$ cat config.mk
export PLATFORM = asap7
export DESIGN_NAME = jtag_user_dr_flat
export DESIGN_NICKNAME = d
export VERILOG_FILES = /design/src/rtl/jtag_pkg.sv /design/src/rtl/jtag_user_dr_if.sv /design/src/rtl/jtag_sync.sv /design/src/rtl/jtag_user_dr.sv /design/src/flat_wrapper.sv
export SDC_FILE = /design/constraint.sdc
export NUM_CORES = 1
export LEC_CHECK = 0
export BUFFER_PORTS_ARGS = -buffer_cell BUFx4_ASAP7_75t_R
export CAP_MARGIN = 30
export CORE_MARGIN = 1
export CORE_UTILIZATION = 48
export CORNER = TC
export DETAILED_ROUTE_END_ITERATION = 8
export GPL_ROUTABILITY_DRIVEN = 0
export PLACE_DENSITY = 0.72
export RECOVER_POWER = 25
export SKIP_CTS_REPAIR_TIMING = 1
export SLEW_MARGIN = 0
export SYNTH_ARGS = -nofsm -noshare
export SYNTH_HDL_FRONTEND = slang
export SYNTH_HIERARCHICAL = 1
export SYNTH_MINIMUM_KEEP_SIZE = 0
export SYNTH_SLANG_ARGS = --single-unit
$ cat constraint.sdc
# times in ps, capacitances in fF
create_clock -name clk_p -period 430 [get_ports clk_p]
set_input_delay 64.5 -clock clk_p [delete_from_list [all_inputs] [get_ports clk_p]]
set_output_delay 64.5 -clock clk_p [all_outputs]
set_load 2 [all_outputs]
$ cat src/rtl/jtag_pkg.sv
// Shared defaults and TAP event encoding for the JTAG user data register.
package jtag_pkg;

    localparam int unsigned DR_WIDTH_DEF    = 32;
    localparam int unsigned SYNC_STAGES_DEF = 2;

    // One TAP event acted on per synchronised TCK rise.
    typedef enum logic [1:0] {
        NONE = 2'd0,
        CAP  = 2'd1,
        SHF  = 2'd2,
        UPD  = 2'd3
    } tap_evt_e;

endpackage

$ cat src/rtl/jtag_user_dr_if.sv
// User-side bus: capture word in, update word out with valid/ready and sticky flags.
interface jtag_user_dr_if
    import jtag_pkg::*;
#(
    parameter int unsigned DR_WIDTH = DR_WIDTH_DEF
);

    logic [DR_WIDTH-1:0] cap_data;
    logic [DR_WIDTH-1:0] upd_data;
    logic                upd_valid;
    logic                upd_ready;
    logic                overrun;
    logic                len_err;

    modport master (
        input  cap_data,
        input  upd_ready,
        output upd_data,
        output upd_valid,
        output overrun,
        output len_err
    );

    modport slave (
        output cap_data,
        output upd_ready,
        input  upd_data,
        input  upd_valid,
        input  overrun,
        input  len_err
    );

endinterface

$ cat src/rtl/jtag_sync.sv
// Single-bit synchroniser chain with a rising-edge detector on the synchronised output.
module jtag_sync #(
    parameter int unsigned STAGES = 2
) (
    input  logic clk,
    input  logic rst_n,
    input  logic d,
    output logic q,
    output logic rise_c
);

    logic [STAGES-1:0] chain_q, chain_d;
    logic              prev_q, prev_d;

    // Shift the raw input into the chain; remember the last synchronised value.
    always_comb begin
        chain_d = {chain_q[STAGES-2:0], d};
        prev_d  = chain_q[STAGES-1];
    end

    // Chain and edge-history registers.
    always_ff @(posedge clk) begin
        if (!rst_n) begin
            chain_q <= '0;
            prev_q  <= 1'b0;
        end else begin
            chain_q <= chain_d;
            prev_q  <= prev_d;
        end
    end

    assign q      = chain_q[STAGES-1];
    assign rise_c = chain_q[STAGES-1] & ~prev_q;

endmodule

$ cat src/rtl/jtag_user_dr.sv
// JTAG USER data register: TCK is oversampled in the clk_p domain, capture/shift/update
// act on its synchronised rising edge, and updated words are handed off via valid/ready.
module jtag_user_dr
    import jtag_pkg::*;
#(
    parameter int unsigned DR_WIDTH    = DR_WIDTH_DEF,
    parameter int unsigned SYNC_STAGES = SYNC_STAGES_DEF
) (
    input  logic           clk_p,
    input  logic           rst_top,
    input  logic           TCK,
    input  logic           TDI,
    input  logic           SEL,
    input  logic           CAPTURE,
    input  logic           SHIFT,
    input  logic           UPDATE,
    input  logic           RESET,
    output logic           TDO,
    jtag_user_dr_if.master usr
);

    localparam int unsigned         CNT_W   = $clog2(DR_WIDTH + 2);
    localparam logic [CNT_W-1:0]    CNT_MAX = CNT_W'(DR_WIDTH + 1);
    localparam logic [CNT_W-1:0]    CNT_LEN = CNT_W'(DR_WIDTH);

    // Bit order of the non-clock JTAG inputs in the synchroniser bank.
    localparam int unsigned I_TDI = 1;
    localparam int unsigned I_SEL = 2;
    localparam int unsigned I_CAP = 3;
    localparam int unsigned I_SHF = 4;
    localparam int unsigned I_UPD = 5;
    localparam int unsigned I_RST = 6;

    logic [6:1] raw_in;
    logic [6:1] syn;
    logic [6:1] ctl_rise_unused;
    logic       tck_sync_unused;
    logic       tck_rise;

    assign raw_in = {RESET, UPDATE, SHIFT, CAPTURE, SEL, TDI};

    jtag_sync #(.STAGES(SYNC_STAGES)) u_sync_tck (
        .clk    (clk_p),
        .rst_n  (rst_top),
        .d      (TCK),
        .q      (tck_sync_unused),
        .rise_c (tck_rise)
    );

    for (genvar g = 1; g <= 6; g++) begin : g_sync
        jtag_sync #(.STAGES(SYNC_STAGES)) u_sync (
            .clk    (clk_p),
            .rst_n  (rst_top),
            .d      (raw_in[g]),
            .q      (syn[g]),
            .rise_c (ctl_rise_unused[g])
        );
    end

    logic [DR_WIDTH-1:0] sr_q, sr_d;
    logic [CNT_W-1:0]    cnt_q, cnt_d;
    logic                armed_q, armed_d;
    logic                tdo_q, tdo_d;
    logic [DR_WIDTH-1:0] upd_data_q, upd_data_d;
    logic                upd_valid_q, upd_valid_d;
    logic                overrun_q, overrun_d;
    logic                len_err_q, len_err_d;
    logic                accept_c;
    tap_evt_e            evt_c;

    // Decode the TAP event on this TCK rise; anything without SEL is ignored.
    always_comb begin
        evt_c = NONE;
        if (tck_rise && syn[I_SEL]) begin
            if (syn[I_CAP])      evt_c = CAP;
            else if (syn[I_SHF]) evt_c = SHF;
            else if (syn[I_UPD]) evt_c = UPD;
        end
    end

    // Next-state for the scan register, bit counter, handoff and sticky flags.
    always_comb begin
        sr_d        = sr_q;
        cnt_d       = cnt_q;
        armed_d     = armed_q;
        tdo_d       = sr_q[0];
        upd_data_d  = upd_data_q;
        upd_valid_d = upd_valid_q;
        overrun_d   = overrun_q;
        len_err_d   = len_err_q;
        accept_c    = upd_valid_q & usr.upd_ready;

        if (accept_c) upd_valid_d = 1'b0;

        if (syn[I_RST]) begin
            sr_d      = '0;
            cnt_d     = '0;
            overrun_d = 1'b0;
            len_err_d = 1'b0;
        end else begin
            case (evt_c)
                CAP: begin
                    sr_d    = usr.cap_data;
                    cnt_d   = '0;
                    armed_d = 1'b1;
                end
                SHF: begin
                    // Shifting stays frozen after a system reset until a fresh capture.
                    if (armed_q) begin
                        sr_d = {syn[I_TDI], sr_q[DR_WIDTH-1:1]};
                        if (cnt_q != CNT_MAX) cnt_d = cnt_q + CNT_W'(1);
                    end
                end
                UPD: begin
                    if (cnt_q != CNT_LEN) len_err_d = 1'b1;
                    if (!upd_valid_q || accept_c) begin
                        upd_data_d  = sr_q;
                        upd_valid_d = 1'b1;
                    end else begin
                        overrun_d = 1'b1;
                    end
                end
                default: ;
            endcase
        end
    end

    // State registers.
    always_ff @(posedge clk_p) begin
        if (!rst_top) begin
            sr_q        <= '0;
            cnt_q       <= '0;
            armed_q     <= 1'b0;
            tdo_q       <= 1'b0;
            upd_data_q  <= '0;
            upd_valid_q <= 1'b0;
            overrun_q   <= 1'b0;
            len_err_q   <= 1'b0;
        end else begin
            sr_q        <= sr_d;
            cnt_q       <= cnt_d;
            armed_q     <= armed_d;
            tdo_q       <= tdo_d;
            upd_data_q  <= upd_data_d;
            upd_valid_q <= upd_valid_d;
            overrun_q   <= overrun_d;
            len_err_q   <= len_err_d;
        end
    end

    assign TDO           = tdo_q;
    assign usr.upd_data  = upd_data_q;
    assign usr.upd_valid = upd_valid_q;
    assign usr.overrun   = overrun_q;
    assign usr.len_err   = len_err_q;

endmodule

$ cat src/flat_wrapper.sv
// flat-port wrapper written by rule: the top's interface ports become plain ports
module jtag_user_dr_flat import jtag_pkg::*;
#(
    parameter int unsigned DR_WIDTH    = DR_WIDTH_DEF,
    parameter int unsigned SYNC_STAGES = SYNC_STAGES_DEF
)
  (clk_p, rst_top, TCK, TDI, SEL, CAPTURE, SHIFT, UPDATE, RESET, TDO, usr_cap_data, usr_upd_ready, usr_upd_data, usr_upd_valid, usr_overrun, usr_len_err);
  jtag_user_dr_if #(.DR_WIDTH(DR_WIDTH)) usr_i ();
  input  logic clk_p;
  input  logic rst_top;
  input  logic TCK;
  input  logic TDI;
  input  logic SEL;
  input  logic CAPTURE;
  input  logic SHIFT;
  input  logic UPDATE;
  input  logic RESET;
  output logic TDO;
  input wire logic [$bits(usr_i.cap_data)-1:0] usr_cap_data;
  input wire logic [$bits(usr_i.upd_ready)-1:0] usr_upd_ready;
  output wire logic [$bits(usr_i.upd_data)-1:0] usr_upd_data;
  output wire logic [$bits(usr_i.upd_valid)-1:0] usr_upd_valid;
  output wire logic [$bits(usr_i.overrun)-1:0] usr_overrun;
  output wire logic [$bits(usr_i.len_err)-1:0] usr_len_err;
  assign usr_i.cap_data = usr_cap_data;
  assign usr_i.upd_ready = usr_upd_ready;
  assign usr_upd_data = usr_i.upd_data;
  assign usr_upd_valid = usr_i.upd_valid;
  assign usr_overrun = usr_i.overrun;
  assign usr_len_err = usr_i.len_err;
  jtag_user_dr #(.DR_WIDTH(DR_WIDTH), .SYNC_STAGES(SYNC_STAGES)) u_core (.clk_p(clk_p), .rst_top(rst_top), .TCK(TCK), .TDI(TDI), .SEL(SEL), .CAPTURE(CAPTURE), .SHIFT(SHIFT), .UPDATE(UPDATE), .RESET(RESET), .TDO(TDO), .usr(usr_i));
endmodule
; Word-level counts from Yosys, hierarchy flattened
; Index checks and enable logic that the tools add are counted.
[word_totals]
input_bits = 42
output_inout_bits = 36
reg_bits = 90
[classes]
n_mux = 13
n_addsub = 1
n_eq_ne = 7
n_bitwise = 6
n_reduce_logical = 11
[op_table]
columns = operator, count
row1 = one-hot mux 32 bit (2 select lines), 1
row2 = 2-to-1 mux 32 bit, 1
row3 = 2-to-1 mux 6 bit, 2
row4 = "inequality test 6 bit, second input constant", 2
row5 = one-hot mux 6 bit (2 select lines), 1
row6 = 2-to-1 mux 2 bit, 4
row7 = AND reduction 2 bit, 4
row8 = "adder 6 x 1 -> 6 bit, second input constant", 1
row9 = AND reduction 3 bit, 2
row10 = "equality test 2 bit, second input constant", 2
row11 = 2-to-1 mux 1 bit, 4
row12 = "inequality test 2 x 1 -> 1 bit, second input constant", 2
row13 = NOT 1 bit, 4
row14 = AND 1 bit, 2
row15 = "equality test 2 x 1 -> 1 bit, second input constant", 1
row16 = nonzero test 2 bit, 1
row17 = OR reduction 2 bit, 1
row18 = logical AND 1 bit, 1
row19 = logical NOT 1 bit, 1
row20 = logical OR 1 bit, 1

; Longest topological paths before layout
; Gate-level depths: netlist (run 1).
[logic_depth]
word_depth = 7
ltp_mapped = 9
mapped_depth_nobuf = 7

; Cells and area by module
; The synthesis (run 1) kept the hierarchy.
[by_module_without_submodules]
columns = mod, area_per_inst_um2, n_inst, cells_each
row1 = jtag_user_dr, 50.170, 1, 356
row2 = jtag_sync, 1.473, 7, 9

; Worst setup path after synthesis (run 1)
; Ideal clock, no wire load.
[synth_timing]
path_type = reg2reg
start = register u_core.u_sync_tck.chain_q[1]
end = register u_core.upd_data_q[0] (netlist: u_core/usr.upd_data[0])
t_required_ps = 409.9
slack_ps = 158.8
arrival_time_ps = 251.1
period_less_slack_ps = 271.2
setup_ps = 20.1
path_stages_with_launch = 9
cell_sequence = DFFHQNx1 INVx4 AND2x4 AND2x4 AND5x1 OA21x2 BUFx12f BUFx3 OA211x2
[synth_between]
elab_chain_cells = 5
[synth_lines]
columns = element, line_no
row1 = start: declaration, jtag_sync.sv:12  ; logic [STAGES-1:0] chain_q, chain_d;
row2 = start signal: assignment, jtag_sync.sv:27  ; chain_q <= chain_d;
row3 = AND 1 bit, jtag_sync.sv:33  ; assign rise_c = chain_q[STAGES-1] & ~prev_q;
row4 = named net u_core.tck_rise, jtag_user_dr.sv:38  ; logic tck_rise;
row5 = logical AND 1 bit, jtag_user_dr.sv:74  ; if (tck_rise && syn[I_SEL]) begin
row6 = 2-to-1 mux 2 bit, jtag_user_dr.sv:74
row7 = equality test 2 bit, jtag_user_dr.sv:101  ; case (evt_c)
row8 = AND reduction 3 bit (no source line), n/a
row9 = end signal: assignment, jtag_user_dr.sv:144  ; upd_data_q <= upd_data_d;
row10 = end: declaration, jtag_user_dr.sv:64  ; logic [DR_WIDTH-1:0] upd_data_q, upd_data_d;
; The timed path passes the listed nets, and every way through them passes these cells.
; A chain may end at the register's enable or synchronous reset.

; Worst setup path after layout (run 1)
[layout_timing]
start = register u_core.u_sync_tck.chain_q[1]
end = register u_core.upd_data_q[8] (netlist: u_core/usr.upd_data[8])
; The elaborated chain is that of the path after synthesis.

==> impl_metrics.toml, run 1 <==
[worst_setup_path]
largest_stage_delay_worst_path_ps = 62
worst-path-max-fanout = 46
critical_path.top_delay_family = "simple AND/OR/NAND/NOR gates"
worst-path-buf-inv = 2
setup.worst_path.end_class = "register"
worstPathArrival_ps = 400
crit_top_cell = "AND2x2"
path_class = "reg2reg"
cp-start-kind = "register"
worst_ep_required_time_ps = 490
critical-path-slowest-cell = "DFFHQNx1"
critical_path.cell_chain = "INVx4 > AND2x2 > AND2x2 > AND5x1 > OA21x2 > BUFx3 > NAND2x1 > OA211x2"

[timing]
maxSlewHeadroom = 0.4443
finalSetupTns_ps = 0
max_freq_mhz = 2937
rsz0062_at_grt = "no"
worst_slew_pin_slew_ps = 177.8
layout_worst_path_cycle_share = 0.7918
report.final.slew_viol_count = 0
hold_violations_final = 0
setup_violations = 0
setup_clock_skew_after_layout_ps = 3.956
final_period_minus_worst_setup_slack_ps = 340.5

[routing]
postRouteAntennaNets = 0
route.m4.wl_um = 70
drt_drc_violations_left = 0
m2_wire_length_um = 401
dr_wl_m3_um = 438
detailroute.via_count = 3630
routed_wire_length_per_instance_um = 1.731
totalWireLength_um = 954
detailedRoute.firstPassIterationCount = 3
post_drt_via_cell_ratio = 6.588
1st_iter_drt_viols = 131

[run]
maxCapViolations = 0

[logic_synthesis]
syn-num-nets = 443
synth.avg_cell_area_um2 = 0.1421
yosys_warnings = 40
synthesis.area_um2 = 56.98
synthCells = 401

[global_routing]
globalRoute.totalOverflow = 0
maximum_number_of_pins_on_one_net_before_global_route_repair = 65
first_global_vias = 3542
grtUsageTotal = 0.07319
global_route_wire_length_before_repair_mm = 1.594

[floorplan]
start_util = 0.4861
die_area_um2 = 166.3
core.rowCount = 40
ioPinCount = 78
die_y_um = 12.90
core_area_um2 = 117.2
die_x_um = 12.90

[placement]
i_o_buffers = 77
placedCellCount = 535
post-dp-hpwl_um = 655.5
placed_cell_area_um2 = 64.82

[power]
powerDensity_nw_per_um2 = 6167
p_leak_nw = 64.46
p_total_uw = 408.1
vdd.ir_drop.worst_uv = 2681

[clock_network]
clock_latency_ps = 64
ctsRootBufferMaster = "BUFx4"
max_buffers_root_to_sink = 2
clk_pin_slew_worst_paths_ps = 26
htree_num_levels = 3
tritoncts.num_buffers = 9
tritoncts_num_sinks = 90
tritoncts_clock_tree = "done"

[min_path]
worst_hold_path_type = "in2reg"

[finish]
syn2layout_area_growth_pct = 16.15
finalNetCount = 508
drive_above_1_share = 0.4289
antenna_cells_inserted = 0
mostFrequentLayoutCells = "DFFHQNx1 (90), BUFx4 (85), NAND2x1 (67)"
fin_area_um2 = 66.18
final_cell_count_no_fill = 551
most_common_cell_after_layout_fill_and_taps_aside = "DFFHQNx1"

[outcome]
status = "finished clean"
==> through the flow <==
| stage | setup WS, ps | hold WS, ps | utilization |
|---|---|---|---|
| after floorplan | 158.8 | 51.93 | - |
| final | 89.54 | 23.64 | 0.5646 |
| after global routing | 89.97 | 18.57 | 0.5646 |
| after detailed placement | 112.1 | 53.72 | 0.5530 |
| after global placement | 114.3 | 54.05 | 0.5530 |
| after CTS | 111.6 | 21.75 | 0.5658 |
==> where the power goes <==
| group | switching, mW | internal, mW | leakage (nW) |
|---|---|---|---|
| Sequential | 0.00120 | 0.248 | 19.8 |
| Clock | 0.0829 | 0.0509 | 1.71 |
| Combinational | 0.0110 | 0.0142 | 43.0 |
==> layer usage <==
layer	GRT usage	part of all wire	vias up
M4	0.02525	0.073	51
M3	0.1382	0.46	163
M2	0.1651	0.42	1929
M1	-	-	1487
M5	0.03180	0.047	0
M6	0	0	0
M7	0	0	-
==> sequential cells by signal, indices dropped and copies added, names as in the netlist <==
name,count
u_core/armed_q,1
u_core/g_sync.u_sync/chain_q,12
u_core/usr.upd_data,32
u_core/usr.overrun,1
u_core/TDO,1
u_core/u_sync_tck/prev_q,1
u_core/sr_q,32
u_core/usr.len_err,1
u_core/u_sync_tck/chain_q,2
u_core/usr.upd_valid,1
u_core/cnt_q,6
==> path summary, 6_finish.rpt <==
kind / slack [ps] / from / endpoint / cells past startpoint
hold reg to reg: 54 / u_core/usr.overrun$_SDFFE_PP0P_ / u_core/usr.overrun$_SDFFE_PP0P_ / 1
setup reg to reg: 90 / u_core/u_sync_tck/chain_q[1]$_SDFF_PN0_ / u_core/usr.upd_data[8]$_SDFFE_PN0P_ / 8
hold / removal: 24 / CAPTURE / u_core/g_sync[3].u_sync/chain_q[0]$_SDFF_PN0_ / 2
setup / recovery: 90 / u_core/u_sync_tck/chain_q[1]$_SDFF_PN0_ / u_core/usr.upd_data[8]$_SDFFE_PN0P_ / 8
==> area by class of cell <==
class / count / area [um^2]
Timing Repair Buffer: 82 / 8.384
Clock inverter: 4 / 0.3208
Fill cell: 584 / 51.04
Sequential cell: 90 / 26.24
Tap cell: 80 / 2.333
Inverter: 61 / 2.974
Clock buffer: 12 / 1.181
Multi-Input combinational cell: 222 / 24.74
Power figures use the tool's default switching activity.
==> inputs of run 2 (changes only) <==
- PLACE_DENSITY: 0.72 -> 0.75
- clock period: 430 -> 310 ps (I/O delays scaled with it)
==> run 2 against run 1 <==
  * Sequential cell count unchanged
  * Worst setup slack got worse by 80 ps
  * Routed wire length unchanged
  * Largest power group unchanged
  * Power increased by 40%
  * Register-to-register slack got worse by 80 ps
==> impl_metrics.toml, run 2 (synthesis results as in run 1) <==
[routing]
routed_wire_length_per_instance_um = 1.719
post_drt_via_cell_ratio = 6.569
detailroute.via_count = 3646
totalWireLength_um = 954
detailedRoute.firstPassIterationCount = 3
drt_drc_violations_left = 0
1st_iter_drt_viols = 133
postRouteAntennaNets = 0

[finish]
drive_above_1_share = 0.4337
fin_util = 0.5694
most_common_cell_after_layout_fill_and_taps_aside = "DFFHQNx1"
antenna_cells_inserted = 0
finalNetCount = 512
syn2layout_area_growth_pct = 17.14
mostFrequentLayoutCells = "DFFHQNx1 (90), BUFx4 (86), NAND2x1 (67)"
fill_cells = 608

[floorplan]
die_y_um = 12.90
die_area_um2 = 166.3
die_x_um = 12.90
ioPinCount = 78
start_util = 0.4861
core.rowCount = 40
core_area_um2 = 117.2

[power]
p_leak_nw = 65.74
vdd.ir_drop.worst_uv = 4065
p_total_uw = 572.9
powerDensity_nw_per_um2 = 8584

[worst_setup_path]
critical-path-slowest-cell = "DFFHQNx1"
cp-start-kind = "register"
worst-path-max-fanout = 38
worstPathArrival_ps = 359
critical_path.cell_chain = "INVx4 > AND2x4 > AND2x2 > AND5x1 > OA21x2 > BUFx6f > NAND2x1 > OA211x2"
setup.worst_path.end_class = "register"
largest_stage_delay_worst_path_ps = 62
worst_ep_required_time_ps = 369
path_class = "reg2reg"

[min_path]
worst_hold_path_type = "in2reg"

[clock_network]
ctsRootBufferMaster = "BUFx4"
tritoncts_clock_tree = "done"
tritoncts_num_sinks = 90
htree_num_levels = 3
clock_latency_ps = 64
clk_pin_slew_worst_paths_ps = 26
tritoncts.num_buffers = 9
max_buffers_root_to_sink = 2

[timing]
worst_slew_pin_slew_ps = 139.6
report.final.slew_viol_count = 0
final_period_minus_worst_setup_slack_ps = 300.0
maxSlewHeadroom = 0.5637
finalSetupTns_ps = 0
hold_violations_final = 0
layout_worst_path_cycle_share = 0.9678
setup_clock_skew_after_layout_ps = 4.588
max_freq_mhz = 3333
rsz0062_at_grt = "no"
setup_violations = 0

[global_routing]
global_route_wire_length_before_repair_mm = 1.589
grtUsageTotal = 0.07347
first_global_vias = 3475
globalRoute.totalOverflow = 0
maximum_number_of_pins_on_one_net_before_global_route_repair = 65

[placement]
i_o_buffers = 77
post-dp-hpwl_um = 650.8

[outcome]
status = "finished clean"

[run]
maxCapViolations = 0
[run 2: changes by cell type in the layout (fill, tap and decap cells not counted), sizes merged]
| cell | before | now |
|---|---|---|
| BUF | 94 | 101 |
| INV | 65 | 62 |
[run 2: path summary, 6_finish.rpt]
kind         slack (ps)                               startpoint  cells after the start                                            end
max                  10  u_core/u_sync_tck/chain_q[1]$_SDFF_PN0_                      8           u_core/usr.upd_data[10]$_SDFFE_PN0P_
min                   6                                   UPDATE                      2  u_core/g_sync[5].u_sync/chain_q[0]$_SDFF_PN0_
max reg2reg          10  u_core/u_sync_tck/chain_q[1]$_SDFF_PN0_                      8           u_core/usr.upd_data[10]$_SDFFE_PN0P_
min reg2reg          54          u_core/usr.overrun$_SDFFE_PP0P_                      1                u_core/usr.overrun$_SDFFE_PP0P_
[run 2: worst max-delay path: cells and delay by family, from the launching register on]
family / cells / cell delay, ps
buffers and inverters: 2 / 43
and+or+nand+nor: 4 / 105
AOI/OAI and AO/OA: 2 / 66
DFF: 1 / 62
[run 2: layout make-up]
cell class,instances,area [um^2],area share
clock inverter,1,0.1021,0.001529
clock buffer,15,1.487,0.02228
sequential,90,26.24,0.3932
timing repair buffer,86,8.865,0.1328
multi-input combinational,222,24.74,0.3707
inverter,61,2.974,0.04456
tap,80,2.333,0.03495
[run 2: metrics by stage]
| stage | instance area [um^2] | std cells | hold slack (ps) | setup slack (ps) |
|---|---|---|---|---|
| finish | 66.75 | 555 | 5.553 | 9.988 |
| global route | 66.75 | 555 | 1.527 | 5.713 |
| CTS | 66.88 | 555 | 4.491 | 23.99 |
| detailed placement | 65.29 | 539 | 54.14 | 28.93 |
| global placement | 65.29 | 539 | 54.02 | 31.77 |
| floorplan | 56.98 | 401 | 51.24 | 38.79 |
[run 2: metal layers]
layer,vias to the layer above,global-route usage,wire [um]
M1,1495,-,-
M2,1940,0.1660,384
M3,165,0.1382,449
M4,46,0.03054,82
M5,0,0.02683,37
M6,0,0,0
M7,-,0,0
[run 2: power breakdown]
part           internal [mW]  switching [mW]  total (mW)
Combinational         0.0200          0.0155      0.0355
Clock                 0.0835           0.108       0.192
Sequential             0.344         0.00170       0.346
